<file path="src/rtl/mtp_access_arb.sv">
// mtp_access_arb: shares the single MTP access port between INIT, CMD_PARSE and OCU.
// Pulse requests are latched per requester and granted one at a time by fixed priority
// (INIT > PAR > OCU). Read data and done pulses come back tagged with the requester ID.
// Optional feature macro: MTP_ARB_TIMEOUT_EN adds a WAIT-state watchdog that reports
// acc_err after TMO_CYC cycles without mem_ack.

module mtp_access_arb #(
    parameter int unsigned ADDR_W  = 5,
    parameter int unsigned DATA_W  = 16,
    parameter int unsigned TMO_CYC = 63
) (
    input  logic              DOUB_BLF,
    input  logic              rst_n,
    input  logic              new_cmd,
    input  logic              init_rd_pulse,
    input  logic [ADDR_W-1:0] init_pointer,
    input  logic              par_rd_pulse,
    input  logic [ADDR_W-1:0] par_pointer,
    input  logic              ocu_rd_pulse,
    input  logic              ocu_wr_pulse,
    input  logic [ADDR_W-1:0] ocu_pointer,
    input  logic [DATA_W-1:0] ocu_wdata,
    input  logic              mem_ack,
    input  logic [DATA_W-1:0] mem_rdata,
    output logic              mem_req,
    output logic              mem_we,
    output logic [ADDR_W-1:0] mem_addr,
    output logic [DATA_W-1:0] mem_wdata,
    output logic [DATA_W-1:0] mtp_data,
    output logic              rd_done,
    output logic              wr_done,
    output logic [1:0]        done_src,
    output logic              busy,
    output logic              acc_err
);

    localparam logic [1:0] ST_IDLE  = 2'd0;
    localparam logic [1:0] ST_ISSUE = 2'd1;
    localparam logic [1:0] ST_WAIT  = 2'd2;
    localparam logic [1:0] ST_DONE  = 2'd3;

    localparam logic [1:0] SRC_NONE = 2'b00;
    localparam logic [1:0] SRC_INIT = 2'b01;
    localparam logic [1:0] SRC_PAR  = 2'b10;
    localparam logic [1:0] SRC_OCU  = 2'b11;

    logic [1:0]        state_q, state_d;
    logic              init_pend_q, par_pend_q, ocu_pend_q;
    logic [ADDR_W-1:0] init_addr_q, par_addr_q, ocu_addr_q;
    logic              ocu_we_q;
    logic [DATA_W-1:0] ocu_wdata_q;
    logic [1:0]        gnt_q;
    logic              quiet_q;

    logic par_live, ocu_live;
    logic gnt_init, gnt_par, gnt_ocu, any_gnt;
    logic flush_active, quiet_now;
    logic tmo_hit;

    // new_cmd flushes PAR/OCU pending in the same cycle, so they may not win arbitration
    assign par_live = par_pend_q & ~new_cmd;
    assign ocu_live = ocu_pend_q & ~new_cmd;

    assign gnt_init = (state_q == ST_IDLE) & init_pend_q;
    assign gnt_par  = (state_q == ST_IDLE) & ~init_pend_q & par_live;
    assign gnt_ocu  = (state_q == ST_IDLE) & ~init_pend_q & ~par_live & ocu_live;
    assign any_gnt  = gnt_init | gnt_par | gnt_ocu;

    // An in-flight PAR/OCU access finishes on the MTP but its completion is not reported
    assign flush_active = new_cmd & (state_q != ST_IDLE) & (gnt_q != SRC_INIT);
    assign quiet_now    = quiet_q | flush_active;

    assign busy = (state_q != ST_IDLE);

    // Pending request latches; a new pulse wins over a same-cycle clear
    always_ff @(posedge DOUB_BLF or negedge rst_n) begin
        if (!rst_n) begin
            init_pend_q <= 1'b0;
            par_pend_q  <= 1'b0;
            ocu_pend_q  <= 1'b0;
            init_addr_q <= '0;
            par_addr_q  <= '0;
            ocu_addr_q  <= '0;
            ocu_we_q    <= 1'b0;
            ocu_wdata_q <= '0;
        end else begin
            init_pend_q <= init_rd_pulse | (init_pend_q & ~gnt_init);
            par_pend_q  <= par_rd_pulse | (par_pend_q & ~gnt_par & ~new_cmd);
            ocu_pend_q  <= ocu_rd_pulse | ocu_wr_pulse | (ocu_pend_q & ~gnt_ocu & ~new_cmd);
            if (init_rd_pulse) begin
                init_addr_q <= init_pointer;
            end
            if (par_rd_pulse) begin
                par_addr_q <= par_pointer;
            end
            // Simultaneous OCU read and write: keep the write
            if (ocu_wr_pulse) begin
                ocu_addr_q  <= ocu_pointer;
                ocu_we_q    <= 1'b1;
                ocu_wdata_q <= ocu_wdata;
            end else if (ocu_rd_pulse) begin
                ocu_addr_q <= ocu_pointer;
                ocu_we_q   <= 1'b0;
            end
        end
    end

    // Access sequencing: IDLE -> ISSUE -> WAIT -> DONE -> IDLE
    always_comb begin
        state_d = state_q;
        case (state_q)
            ST_IDLE:  if (any_gnt) state_d = ST_ISSUE;
            ST_ISSUE: state_d = ST_WAIT;
            ST_WAIT:  if (mem_ack || tmo_hit) state_d = ST_DONE;
            ST_DONE:  state_d = ST_IDLE;
            default:  state_d = ST_IDLE;
        endcase
    end

    // State register
    always_ff @(posedge DOUB_BLF or negedge rst_n) begin
        if (!rst_n) begin
            state_q <= ST_IDLE;
        end else begin
            state_q <= state_d;
        end
    end

    // Grant latch, memory-side outputs, read data and done pulses
    always_ff @(posedge DOUB_BLF or negedge rst_n) begin
        if (!rst_n) begin
            gnt_q     <= SRC_NONE;
            quiet_q   <= 1'b0;
            mem_req   <= 1'b0;
            mem_we    <= 1'b0;
            mem_addr  <= '0;
            mem_wdata <= '0;
            mtp_data  <= '0;
            rd_done   <= 1'b0;
            wr_done   <= 1'b0;
            done_src  <= SRC_NONE;
        end else begin
            mem_req  <= (state_q == ST_ISSUE);
            rd_done  <= 1'b0;
            wr_done  <= 1'b0;
            done_src <= SRC_NONE;

            if (any_gnt) begin
                gnt_q     <= gnt_init ? SRC_INIT : (gnt_par ? SRC_PAR : SRC_OCU);
                mem_addr  <= gnt_init ? init_addr_q : (gnt_par ? par_addr_q : ocu_addr_q);
                mem_we    <= gnt_ocu & ocu_we_q;
                mem_wdata <= (gnt_ocu && ocu_we_q) ? ocu_wdata_q : '0;
                quiet_q   <= 1'b0;
            end else if (flush_active) begin
                quiet_q <= 1'b1;
            end

            if ((state_q == ST_WAIT) && !mem_we) begin
                if (mem_ack) begin
                    mtp_data <= mem_rdata;
                end else if (tmo_hit) begin
                    mtp_data <= '1;
                end
            end

            if ((state_q == ST_DONE) && !quiet_now) begin
                rd_done  <= ~mem_we;
                wr_done  <= mem_we;
                done_src <= gnt_q;
            end
        end
    end

`ifdef MTP_ARB_TIMEOUT_EN
    localparam int unsigned TMO_W = $clog2(TMO_CYC + 1);
    localparam logic [TMO_W-1:0] TMO_LAST = TMO_W'(TMO_CYC - 1);

    logic [TMO_W-1:0] tmo_cnt_q;
    logic             tmo_q;

    // mem_ack in the last allowed WAIT cycle still counts as a normal completion
    assign tmo_hit = (state_q == ST_WAIT) & ~mem_ack & (tmo_cnt_q == TMO_LAST);

    // WAIT-state watchdog and error pulse
    always_ff @(posedge DOUB_BLF or negedge rst_n) begin
        if (!rst_n) begin
            tmo_cnt_q <= '0;
            tmo_q     <= 1'b0;
            acc_err   <= 1'b0;
        end else begin
            acc_err <= 1'b0;
            if (state_q == ST_ISSUE) begin
                tmo_cnt_q <= '0;
                tmo_q     <= 1'b0;
            end else if ((state_q == ST_WAIT) && !mem_ack) begin
                if (tmo_hit) begin
                    tmo_q <= 1'b1;
                end else begin
                    tmo_cnt_q <= tmo_cnt_q + 1'b1;
                end
            end
            if (state_q == ST_DONE) begin
                acc_err <= tmo_q & ~quiet_now;
            end
        end
    end
`else
    assign tmo_hit = 1'b0;
    assign acc_err = 1'b0;
`endif

endmodule

</file>
<file path="config.mk">
export PLATFORM = ihp-sg13g2
export DESIGN_NAME = mtp_access_arb
export DESIGN_NICKNAME = d
export VERILOG_FILES = /design/src/rtl/mtp_access_arb.sv
export SDC_FILE = /design/constraint.sdc
export NUM_CORES = 1
export LEC_CHECK = 0
export BUFFER_PORTS_ARGS = -buffer_cell sg13g2_buf_2
export CORE_ASPECT_RATIO = 0.9
export CORE_MARGIN = 25
export CORE_UTILIZATION = 47
export DETAILED_ROUTE_END_ITERATION = 7
export GPL_ROUTABILITY_DRIVEN = 0
export PLACE_DENSITY = 0.77
export SLEW_MARGIN = 0
export SYNTH_ARGS = -nofsm -noshare
export SYNTH_HDL_FRONTEND = slang
export SYNTH_SLANG_ARGS = --single-unit
export TNS_END_PERCENT = 10
</file>
<file path="constraint.sdc">
create_clock -name DOUB_BLF -period 1.1 [get_ports DOUB_BLF]
set_input_delay 0.22 -clock DOUB_BLF [delete_from_list [all_inputs] [get_ports DOUB_BLF]]
set_output_delay 0.22 -clock DOUB_BLF [all_outputs]
set_load 0.005 [all_outputs]
</file>
# Yosys cells after proc, flatten, opt, wreduce, memory -nomap -nowiden
# Cells that the tools add are included.
dict set report word_totals {
  ff_bits 83
  inputBits 55
  output_inout_bits 45
  elab_cells 83
}
dict set report classes {
  n_eq_ne 6
  mux 18
  bitwise 29
  reduce_logical 11
}
# op count
set op_table {}
lappend op_table {{$mux W16} 2}
lappend op_table {{$mux W5} 4}
lappend op_table {{$and A1 B1 Y1} 15}
lappend op_table {{$mux W2} 4}
lappend op_table {{$pmux W2 S4} 1}
lappend op_table {{$mux W1} 7}
lappend op_table {{$not A1 Y1} 7}
lappend op_table {{$or A1 B1 Y1} 7}
lappend op_table {{$reduce_bool A2 Y1} 3}
lappend op_table {{$eq A2 B2 Y1 const B} 2}
lappend op_table {{$ne A2 B2 Y1 const B} 2}
lappend op_table {{$reduce_and A2 Y1} 2}
lappend op_table {{$logic_and A1 B1 Y1} 3}
lappend op_table {{$eq A2 B1 Y1 const B} 1}
lappend op_table {{$logic_not A1 Y1} 2}
lappend op_table {{$logic_not A2 Y1} 1}
lappend op_table {{$ne A2 B1 Y1 const B} 1}

# Logic depth before layout (Yosys ltp)
# Gate-level depths: netlist (run 1).
dict set report logic_depth {
  word_depth 9
  ltp_mapped 7
  depth_no_buf 5
}

# Worst setup path after synthesis (run 1)
# OpenSTA, ideal clock, no wires.
dict set report synth_path {
  path_kind {flip-flop to flip-flop}
  from {reg state_q[1]}
  to {reg mtp_data[10]}
  setup_ns 0.122
  arrival_ns 0.948
  t_required_ns 0.978
  path_slack_ns 0.030
  path_stages_with_launch 5
  path_buffers 1
  period_less_slack_ns 1.070
  path_cell_list {dfrbpq_1 > inv_1 > nor4_2 > buf_8 > mux2_1}
}
dict set report synth_between {
  elab_chain_len 3
}
# item line_no
set synth_rtl {}
lappend synth_rtl {{start: declaration} 47} ;# logic [1:0] state_q, state_d;
lappend synth_rtl {{start signal: assignment} 125} ;# state_q <= state_d;
lappend synth_rtl {{$eq A2 B2 Y1} 158} ;# if ((state_q == ST_WAIT) && !mem_we) begin
lappend synth_rtl {{$logic_and A1 B1 Y1} 158}
lappend synth_rtl {{$reduce_and A2 Y1 (no line)} -}
lappend synth_rtl {{end signal: assignment} 160} ;# mtp_data <= mem_rdata;
lappend synth_rtl {{end: declaration} 29} ;# output logic [DATA_W-1:0] mtp_data,
# Every way passes these cells.
# A chain may end at the register's enable or synchronous reset.

# Worst setup path in the final report (run 1)
dict set report layout_path {
  from {reg state_q[0]}
  to {out busy}
}
dict set report layout_between {
  elab_chain_len 1
}
# item line_no
set layout_rtl {}
lappend layout_rtl {{$reduce_bool A2 Y1} 73} ;# assign busy = (state_q != ST_IDLE);
lappend layout_rtl {{end: declaration} 33} ;# output logic busy,
# Every way passes these cells.

==> flow_summary.json, run 1 <==
{
  "dpl_cell_area_sq_mm": 0.00719,
  "die_w_um": 170,
  "cts_sinks": 83,
  "cpMaxStageDelayCell": "dfrbpq_2",
  "grt_pass1_vias": 2611,
  "status": "finished, violations left",
  "leakagePower_nw": 360,
  "crit_required_ns": 0.88,
  "wl_metal2_um": 5970,
  "holdBufCountCts": 0,
  "htree_levels": 4,
  "final_area_sq_mm": 0.00775,
  "whs_ns": 0.0448,
  "antenna_cells": 0,
  "ant_nets": 0,
  "clk_latency_ns": 0.34,
  "dp_cells": 417,
  "ir_drop_mv": 17.8,
  "dr.pass1.iters": 4,
  "finalSetupViolations": 0,
  "clkTransAtPathRegs_ns": 0.03,
  "drc": 0,
  "final_nets": 496,
  "startpoint_type": "flip-flop",
  "grt_antenna_before_repair": 0,
  "p_per_area_mw_per_mm2": 1150,
  "yosys_warnings": 1,
  "slew_headroom_pct": 89.2,
  "drv_fanout": 1,
  "area_delta_synth_final_pct": 26.5,
  "synth_fp_nets": 350,
  "io-pin-count": 100,
  "grt_max_degree": 17,
  "cts_tree": "built",
  "n_fill_cell": 649,
  "gr-usage-all-layers_pct": 6.19,
  "synth_seq_cells": 83,
  "fmax_ghz": 0.953,
  "hpwl_um": 9550,
  "finalCriticalPeriod_ns": 1.05,
  "taps": 0,
  "grt_first_pass_wirelength_um": 18000,
  "worstSetupPathType": "reg -> out",
  "overflow": 0,
  "vias": 2470,
  "cts_buffer_depth": 2,
  "ys_seq_area_share_pct": 66.3,
  "rsz0062_at_grt": "yes",
  "clockRootBuffer": "buf_4",
  "hold_path.class": "in -> reg",
  "layout_worst_path_cycle_share_pct": 95.4,
  "portBuffers": 98,
  "synth_area_sq_mm": 0.00613,
  "rows": 28,
  "vias_per_cell": 5.46,
  "routed_wl_um": 12000,
  "drive_gt1_share_pct": 31.0,
  "start_util_pct": 48.5,
  "slowest_delay_ns": 0.20,
  "yosysUniqueCellTypes": 31,
  "final_cell_count_no_fill": 452,
  "crit_arrival_ns": 0.83,
  "hold_viol": 0,
  "cts_made_buffers": 17,
  "skew_ns": 0.00821,
  "slew_violations": 0,
  "worst_pin_slew_ns": 0.271,
  "dr_wl_metal4_um": 119,
  "die_h_um": 158,
  "drtIter0Drc": 191,
  "cp_cell_sequence": "nor2_2, inv_4, buf_16, buf_8",
  "violations": "fanout limit",
  "wl_per_cell_um": 26.6,
  "crit_family": "buffers and inverters",
  "cap_violations": 0,
  "crit_fanout": 8,
  "avgSynthCellArea_sq_um": 20.8,
  "endpoint_kind": "primary output",
  "synthCells": 295,
  "cp_num_buf_inv": 3,
  "core_area_sq_mm": 0.0127,
  "wl_metal3_um": 5950,
  "die-area_sq_mm": 0.0270
}
[tightest hold or removal path, cell delays in order]
cell	delay (ns)
buf_2	0.06
nand2_1	0.04
o21ai_1	0.04
[stage by stage]
stage	utilization (%)	worst slack (ns)	setup TNS, ns	power, mW
global placement	56.9	0.0693	0	6.84
finish	61.3	0.0506	0	8.90
detailed placement	56.9	-0.00933	-0.0178	6.90
floorplan	-	0.0302	0	6.09
global route	61.3	-0.0125	-0.0197	9.32
CTS	60.8	0.00233	0	8.85
[placed cells by master (no fill, tap or decap), types with 2 or more instances in the layout]
cell      synthesis  final
buf_1            12     27
o21ai_1          58     58
and2_1            6      6
buf_8             1     19
buf_4             1      3
inv_1            32     45
nor2b_1           2      2
a22oi_1           5      5
nand2_1          43     43
buf_2             0    109
a21o_1            2      2
dfrbpq_2          0      2
nand3_1           2      2
dfrbpq_1         83     81
nand2b_1          3      3
nor2_1            3      3
mux2_1           26     26
[power by group]
part / internal, mW / total (mW) / switching (mW)
combinational: 0.948 / 1.76 / 0.807
sequential: 5.01 / 5.24 / 0.225
clock: 1.13 / 1.90 / 0.770
total: 7.09 / 8.90 / 1.80
[per-layer routing]
layer	share of wire, %	GRT usage (%)	vias to the layer above
Metal1	-	-	1345
Metal2	50	14.7	1094
Metal3	49	10.6	31
Metal4	0.99	0	0
Metal5	0	0	-
[registers in the layout, indices dropped and copies added, names as in the netlist, 2 cells and up]
name and cells:
state_q 2, init_addr_q 5, mem_addr 5, mtp_data 16, done_src 2, gnt_q 2
mem_wdata 16, par_addr_q 5, ocu_addr_q 5, ocu_wdata_q 16
[path summary, 6_finish.rpt]
path,cells after the start,slack [ns],end,startpoint
hold reg to reg,1,0.27,done_src[0],gnt_q[0]
hold / removal,3,0.04,ocu_wdata_q[5],ocu_wdata[5]
setup reg to reg,4,0.06,mtp_data[2],state_q[0]
max in group asynchronous,3,0.60,par_addr_q[2],rst_n
setup / recovery,4,0.05,busy,state_q[0]
min in group asynchronous,1,0.16,state_q[0],rst_n
[cell families (layout without fill, tap and decap cells)]
group / after synthesis / after routing / synth area share, %
AOI/OAI and AO/OA: 67 / 67 / 10.3
xor gates and xnor gates: 1 / 1 / 0.237
buffers and inverters: 48 / 205 / 5.80
DFF: 83 / 83 / 66.3
muxes: 26 / 26 / 7.70
other: 1 / 1 / 0.118
and+or+nand+nor: 69 / 69 / 9.53
[Yosys cell counts]
| master | number | area [sq um] |
|---|---|---|
| tielo | 1 | 7.26 |
| nand3_1 | 2 | 18.1 |
| nor2_1 | 3 | 21.8 |
| a22oi_1 | 5 | 54.2 |
| nor2b_2 | 1 | 12.7 |
| nand3b_1 | 1 | 12.7 |
| nor4_2 | 1 | 21.8 |
| dfrbpq_1 | 83 | 4070 |
| buf_4 | 1 | 14.5 |
| inv_1 | 32 | 174 |
| a21o_1 | 2 | 25.4 |
| and3_1 | 1 | 12.7 |
| a221oi_1 | 1 | 14.5 |
| nand2_1 | 43 | 312 |
| nor2b_1 | 2 | 18.1 |
| xor2_1 | 1 | 14.5 |
| buf_16 | 1 | 45.4 |
| or2_1 | 1 | 9.07 |
| nor3_2 | 1 | 16.3 |
| buf_1 | 12 | 87.1 |
| nor3_1 | 1 | 9.07 |
| or3_1 | 1 | 12.7 |
| inv_4 | 1 | 10.9 |
| nor2_2 | 1 | 10.9 |
| o21ai_1 | 58 | 526 |
| buf_8 | 1 | 23.6 |
| mux2_1 | 26 | 472 |
| and4_1 | 1 | 14.5 |
| and2_1 | 6 | 54.4 |
| a21oi_1 | 1 | 9.07 |
| nand2b_1 | 3 | 27.2 |
[timing repair]
action                                 in CTS  in global routing
endpoints found under the hold margin       0                  0
setup buffers                               3                  2
resized for setup                           3                  8
setup endpoints to repair                   7                 16
pin swaps                                   1                  3
[area by class of cell]
type | count | area, sq um | share of cell area (%)
clock buffers | 17 | 392 | 5.05
clock inverters | 13 | 70.8 | 0.912
inverters | 33 | 185 | 2.39
multi-input cells | 163 | 1700 | 21.9
flip-flops and latches | 83 | 4070 | 52.5
tie cells | 1 | 7.26 | 0.0936
repair buffers | 142 | 1330 | 17.2
No activity file was read; power rests on OpenSTA's default activity.
==> run 2, diff against run 1 <==
--- a/config.mk
+++ b/config.mk
@@ -12,6 +12,7 @@
 export DETAILED_ROUTE_END_ITERATION = 7
 export GPL_ROUTABILITY_DRIVEN = 0
 export PLACE_DENSITY = 0.77
+export RECOVER_POWER = 25
 export SLEW_MARGIN = 0
 export SYNTH_ARGS = -nofsm -noshare
 export SYNTH_HDL_FRONTEND = slang
==> run 2 against run 1 <==
- the run still ends with fanout limit unresolved
- die area unchanged
- flip-flop and latch count unchanged
- clock skew decreased by 0.00067 ns
- non-clock buffer count unchanged
- worst hold slack improved by 0.00082 ns
- clock-buffer cell count unchanged
- final cell count unchanged
- clock power about the same
- maximum frequency about the same
- critical path depth unchanged
- largest power group unchanged
==> flow_summary.json, run 2 (same netlist as run 1, synthesis figures left out) <==
{
  "vias": 2463,
  "die_h_um": 158,
  "vias_per_cell": 5.45,
  "grt_first_pass_wirelength_um": 18000,
  "finalCriticalPeriod_ns": 1.05,
  "hpwl_um": 9550,
  "hold_path.class": "in -> reg",
  "holdBufCountCts": 0,
  "cp_cell_sequence": "nor2_2, inv_4, buf_16, buf_8",
  "grt_antenna_before_repair": 0,
  "final_nets": 496,
  "crit_required_ns": 0.88,
  "routed_wl_um": 12000,
  "ir_drop_mv": 16.7,
  "violations": "fanout limit",
  "n_fill_cell": 654,
  "gr-usage-all-layers_pct": 6.19,
  "ff2ff_path_depth": 4,
  "taps": 0,
  "slew_headroom_pct": 89.6,
  "grt_pass1_vias": 2611,
  "dr.pass1.iters": 4,
  "die_w_um": 170,
  "overflow": 0,
  "io-pin-count": 100,
  "drc": 0,
  "cts_made_buffers": 17,
  "hold_viol": 0,
  "core_area_sq_mm": 0.0127,
  "worstSetupPathType": "reg -> out",
  "rows": 28,
  "start_util_pct": 48.5,
  "multi_input_area_sq_mm": 0.00170,
  "top_regs": "mem_wdata: 16 flops, mtp_data: 16 flops, ocu_wdata_q: 16 flops",
  "final_cell_mix": "105 x buf_2, 81 x dfrbpq_1, 58 x o21ai_1",
  "fin_total_pwr_mw": 8.88,
  "ant_nets": 0,
  "cp_num_buf_inv": 3,
  "status": "finished, violations left",
  "fmax_ghz": 0.954,
  "endpoint_kind": "primary output",
  "die-area_sq_mm": 0.0270,
  "cp.depth": 4,
  "grt_max_degree": 17,
  "finalSetupViolations": 0,
  "whs_ns": 0.0457,
  "cts_buffer_depth": 2,
  "cap_violations": 0,
  "cpMaxStageDelayCell": "dfrbpq_2",
  "clkTransAtPathRegs_ns": 0.04,
  "p_per_area_mw_per_mm2": 1150,
  "final_common_cell": "buf_2",
  "startpoint_type": "flip-flop",
  "hold_path_depth": 3,
  "crit_fanout": 8,
  "regArea_sq_mm": 0.00407,
  "r2r_slack_ns": 0.07,
  "crit_arrival_ns": 0.83,
  "portBuffers": 98,
  "skew_ns": 0.00754,
  "leakagePower_nw": 361,
  "cts_tree": "built",
  "area_delta_synth_final_pct": 25.8,
  "wl_per_cell_um": 26.6,
  "antenna_cells": 0,
  "cts_sinks": 83,
  "drv_fanout": 1,
  "drive_gt1_share_pct": 29.4,
  "slew_violations": 0,
  "htree_levels": 4,
  "clk_latency_ns": 0.34,
  "layout_worst_path_cycle_share_pct": 95.3,
  "clockRootBuffer": "buf_4",
  "slowest_delay_ns": 0.20,
  "drtIter0Drc": 183,
  "crit_family": "buffers and inverters",
  "rsz0062_at_grt": "yes",
  "worst_pin_slew_ns": 0.260
}
[run 2: cell count changes in the layout (fill, tap and decap cells not counted)]
cell / previous run / this run
buf_1: 27 / 34
buf_2: 109 / 105
buf_8: 19 / 17
buf_4: 3 / 2
[run 2: report_power, final]
group / internal [mW] / total, mW / switching, mW
logic: 0.940 / 1.75 / 0.805
clock network: 1.13 / 1.90 / 0.767
registers: 5.01 / 5.24 / 0.224
[run 2: per-layer routing]
| metal | part of all wire (%) | vias to the layer above | track usage [%] | routed length (um) |
|---|---|---|---|---|
| Metal1 | - | 1345 | - | - |
| Metal2 | 49 | 1084 | 14.7 | 5860 |
| Metal5 | 0 | - | 0 | 0 |
| Metal3 | 49 | 34 | 10.6 | 5940 |
| Metal4 | 1.9 | 0 | 0 | 228 |
[run 2: through the flow]
step	TNS, ns	util, %	instances	cell area [sq um]	worst slack [ns]
floorplan	0	-	295	6130	0.0302
global placement	0	56.9	417	7190	0.0693
detailed placement	-0.0178	56.9	417	7190	-0.00933
CTS	0	60.8	450	7690	0.00233
global route	-0.0197	60.9	452	7710	-0.0125
finish	0	60.9	452	7710	0.0516
[run 2: timing repair]
item | in CTS | in global routing
resized for setup | 3 | 8
endpoints found under the setup margin | 7 | 16
setup buffers | 3 | 2
pin swaps | 1 | 3
gates cloned | 0 | 0
[run 2: tightest hold or removal path, cell delays in order]
cell and delay [ns]:
buf_2 0.06, nand2_1 0.03, o21ai_1 0.04
[run 2: final timing paths]
kind                              startpoint             end
worst max register to register    state_q[0]     mtp_data[2]
worst min-delay path            ocu_wdata[5]  ocu_wdata_q[5]
worst max-delay path              state_q[0]            busy
max in group asynchronous              rst_n  ocu_wdata_q[0]
min in group asynchronous              rst_n      state_q[0]
worst min register to register      gnt_q[0]     done_src[0]
[run 2: area by class of cell]
cell class,instances,share of cell area (%)
clock buffers,17,5.08
clock inverters,13,0.918
inverters,33,2.40
multi-input cells,163,22.1
flip-flops and latches,83,52.8
tie cells,1,0.0942
repair buffers,142,16.6
==> run 3, diff against run 2 <==
--- a/config.mk
+++ b/config.mk
@@ -8,10 +8,10 @@
 export BUFFER_PORTS_ARGS = -buffer_cell sg13g2_buf_2
 export CORE_ASPECT_RATIO = 0.9
 export CORE_MARGIN = 25
-export CORE_UTILIZATION = 47
+export CORE_UTILIZATION = 50
 export DETAILED_ROUTE_END_ITERATION = 7
 export GPL_ROUTABILITY_DRIVEN = 0
-export PLACE_DENSITY = 0.77
+export PLACE_DENSITY = 0.78
 export RECOVER_POWER = 25
 export SLEW_MARGIN = 0
 export SYNTH_ARGS = -nofsm -noshare
==> constraint.sdc (replaced) <==
create_clock -name DOUB_BLF -period 1.2 [get_ports DOUB_BLF]
set_input_delay 0.24 -clock DOUB_BLF [delete_from_list [all_inputs] [get_ports DOUB_BLF]]
set_output_delay 0.24 -clock DOUB_BLF [all_outputs]
set_load 0.005 [all_outputs]
==> run 3 against run 2 <==
- the flow still finishes with violations (fanout limit)
- largest power group unchanged
- total power down 9.0%
- combinational power down 13%
- final cell count down 0.44%
- clock-buffer cell count unchanged
- wire length down 0.96%
- clock skew down 0.0027 ns
- sequential power down 8.2%
- register-to-register slack better by 0.05 ns
- clock power down 8%
- sequential share of layout area up 0.19 points
- critical path depth unchanged
- via count down 0.97%
==> flow_summary.json, run 3 (same netlist as run 1, synthesis figures left out) <==
{
  "postLayoutCoreUtil_pct": 64.8,
  "leakagePower_nw": 317,
  "grt_first_pass_wirelength_um": 18100,
  "startpoint_type": "flip-flop",
  "crit_arrival_ns": 0.86,
  "finalSetupViolations": 0,
  "die-area_sq_mm": 0.0258,
  "final_area_sq_mm": 0.00768,
  "crit_start": "state_q[0]",
  "cap_violations": 0,
  "ant_nets": 0,
  "vias_per_cell": 5.42,
  "grt_pass1_vias": 2553,
  "hold_viol": 0,
  "fin_total_pwr_mw": 8.08,
  "io-pin-count": 100,
  "cts_sinks": 83,
  "final_cell_count_no_fill": 450,
  "endpoint": "busy",
  "die_h_um": 155,
  "layout_worst_path_cycle_share_pct": 91.9,
  "gr-usage-all-layers_pct": 6.39,
  "skew_ns": 0.00480,
  "top_regs": "mem_wdata: 16 flops, mtp_data: 16 flops, ocu_wdata_q: 16 flops",
  "crit_required_ns": 0.96,
  "hold_path.class": "in -> reg",
  "worst_pin_slew_ns": 0.353,
  "final_common_cell": "buf_2",
  "final_cell_mix": "100 x buf_2, 82 x dfrbpq_1, 58 x o21ai_1",
  "slew_headroom_pct": 85.9,
  "clockRootBuffer": "buf_4",
  "p_per_area_mw_per_mm2": 1050,
  "crit_fanout": 7,
  "reg2reg_to": "mem_wdata[12]",
  "start_util_pct": 51.7,
  "wl_per_cell_um": 26.5,
  "core_area_sq_mm": 0.0119,
  "overflow": 0,
  "cts_tree": "built",
  "dpl_cell_area_sq_mm": 0.00722,
  "drtIter0Drc": 139,
  "drc": 0,
  "worstSetupPathType": "reg -> out",
  "n_fill_cell": 572,
  "dp_slack_ns": 0.0532,
  "tns_ns": 0,
  "grt_antenna_before_repair": 0,
  "die_w_um": 167,
  "rows": 27,
  "r2r-start": "state_q[0]",
  "cts_buffer_depth": 2,
  "vias": 2439,
  "portBuffers": 98,
  "htree_levels": 4,
  "drive_gt1_share_pct": 28.2,
  "ir_drop_mv": 13.0,
  "whs_ns": 0.0671,
  "clkTransAtPathRegs_ns": 0.04,
  "finalCriticalPeriod_ns": 1.10,
  "rsz0062_at_grt": "no",
  "fmax_ghz": 0.907,
  "setup_slack_ns": 0.0977,
  "slew_violations": 0,
  "routed_wl_um": 11900,
  "drv_fanout": 1,
  "clk_latency_ns": 0.33,
  "endpoint_kind": "primary output",
  "grt_max_degree": 17,
  "dp_cells": 419,
  "taps": 0,
  "area_delta_synth_final_pct": 25.3,
  "final_nets": 494,
  "cts_made_buffers": 17,
  "hpwl_um": 9750,
  "dr.pass1.iters": 4,
  "violations": "fanout limit",
  "ff2ff_path_depth": 7,
  "antenna_cells": 0,
  "status": "finished, violations left",
  "r2r_slack_ns": 0.12
}
[run 3: metal layers]
layer	global-route usage [%]	vias up	routed length, um
Metal5	0	-	0
Metal1	-	1343	-
Metal4	0	0	115
Metal2	15.4	1067	6170
Metal3	10.7	29	5620
[run 3: cell type report]
class,count,area [sq um],area share (%)
flip-flops and latches,83,4070,53.0
multi-input cells,163,1700,22.1
repair buffers,140,1250,16.3
clock buffers,17,392,5.11
inverters,33,185,2.41
clock inverters,13,70.8,0.922
tie cells,1,7.26,0.0945
[run 3: repair_timing]
action,CTS,global route
setup buffers,1,0
resized for setup,0,4
hold buffers,0,0
setup endpoints to repair,1,6
pin swaps,1,1
[run 3: worst min path at each step]
stage                             start             end  cells past startpoint
after global routing       ocu_wdata[0]  ocu_wdata_q[0]                      3
after floorplan                gnt_q[0]     done_src[0]                      1
after detailed placement       gnt_q[0]     done_src[0]                      1
final                     init_rd_pulse  init_addr_q[4]                      2
after global placement         gnt_q[0]     done_src[0]                      1
after CTS                 init_rd_pulse  init_addr_q[4]                      2
[run 3: where the power goes]
| part | internal [mW] | switching (mW) |
|---|---|---|
| combinational | 0.798 | 0.732 |
| clock | 1.04 | 0.709 |
| sequential | 4.59 | 0.212 |
[run 3: worst max-delay path, stage by stage, from the launching register on]
cell      delay (ns)
dfrbpq_2        0.20
nor2_2          0.11
inv_4           0.05
buf_4           0.09
buf_2           0.08
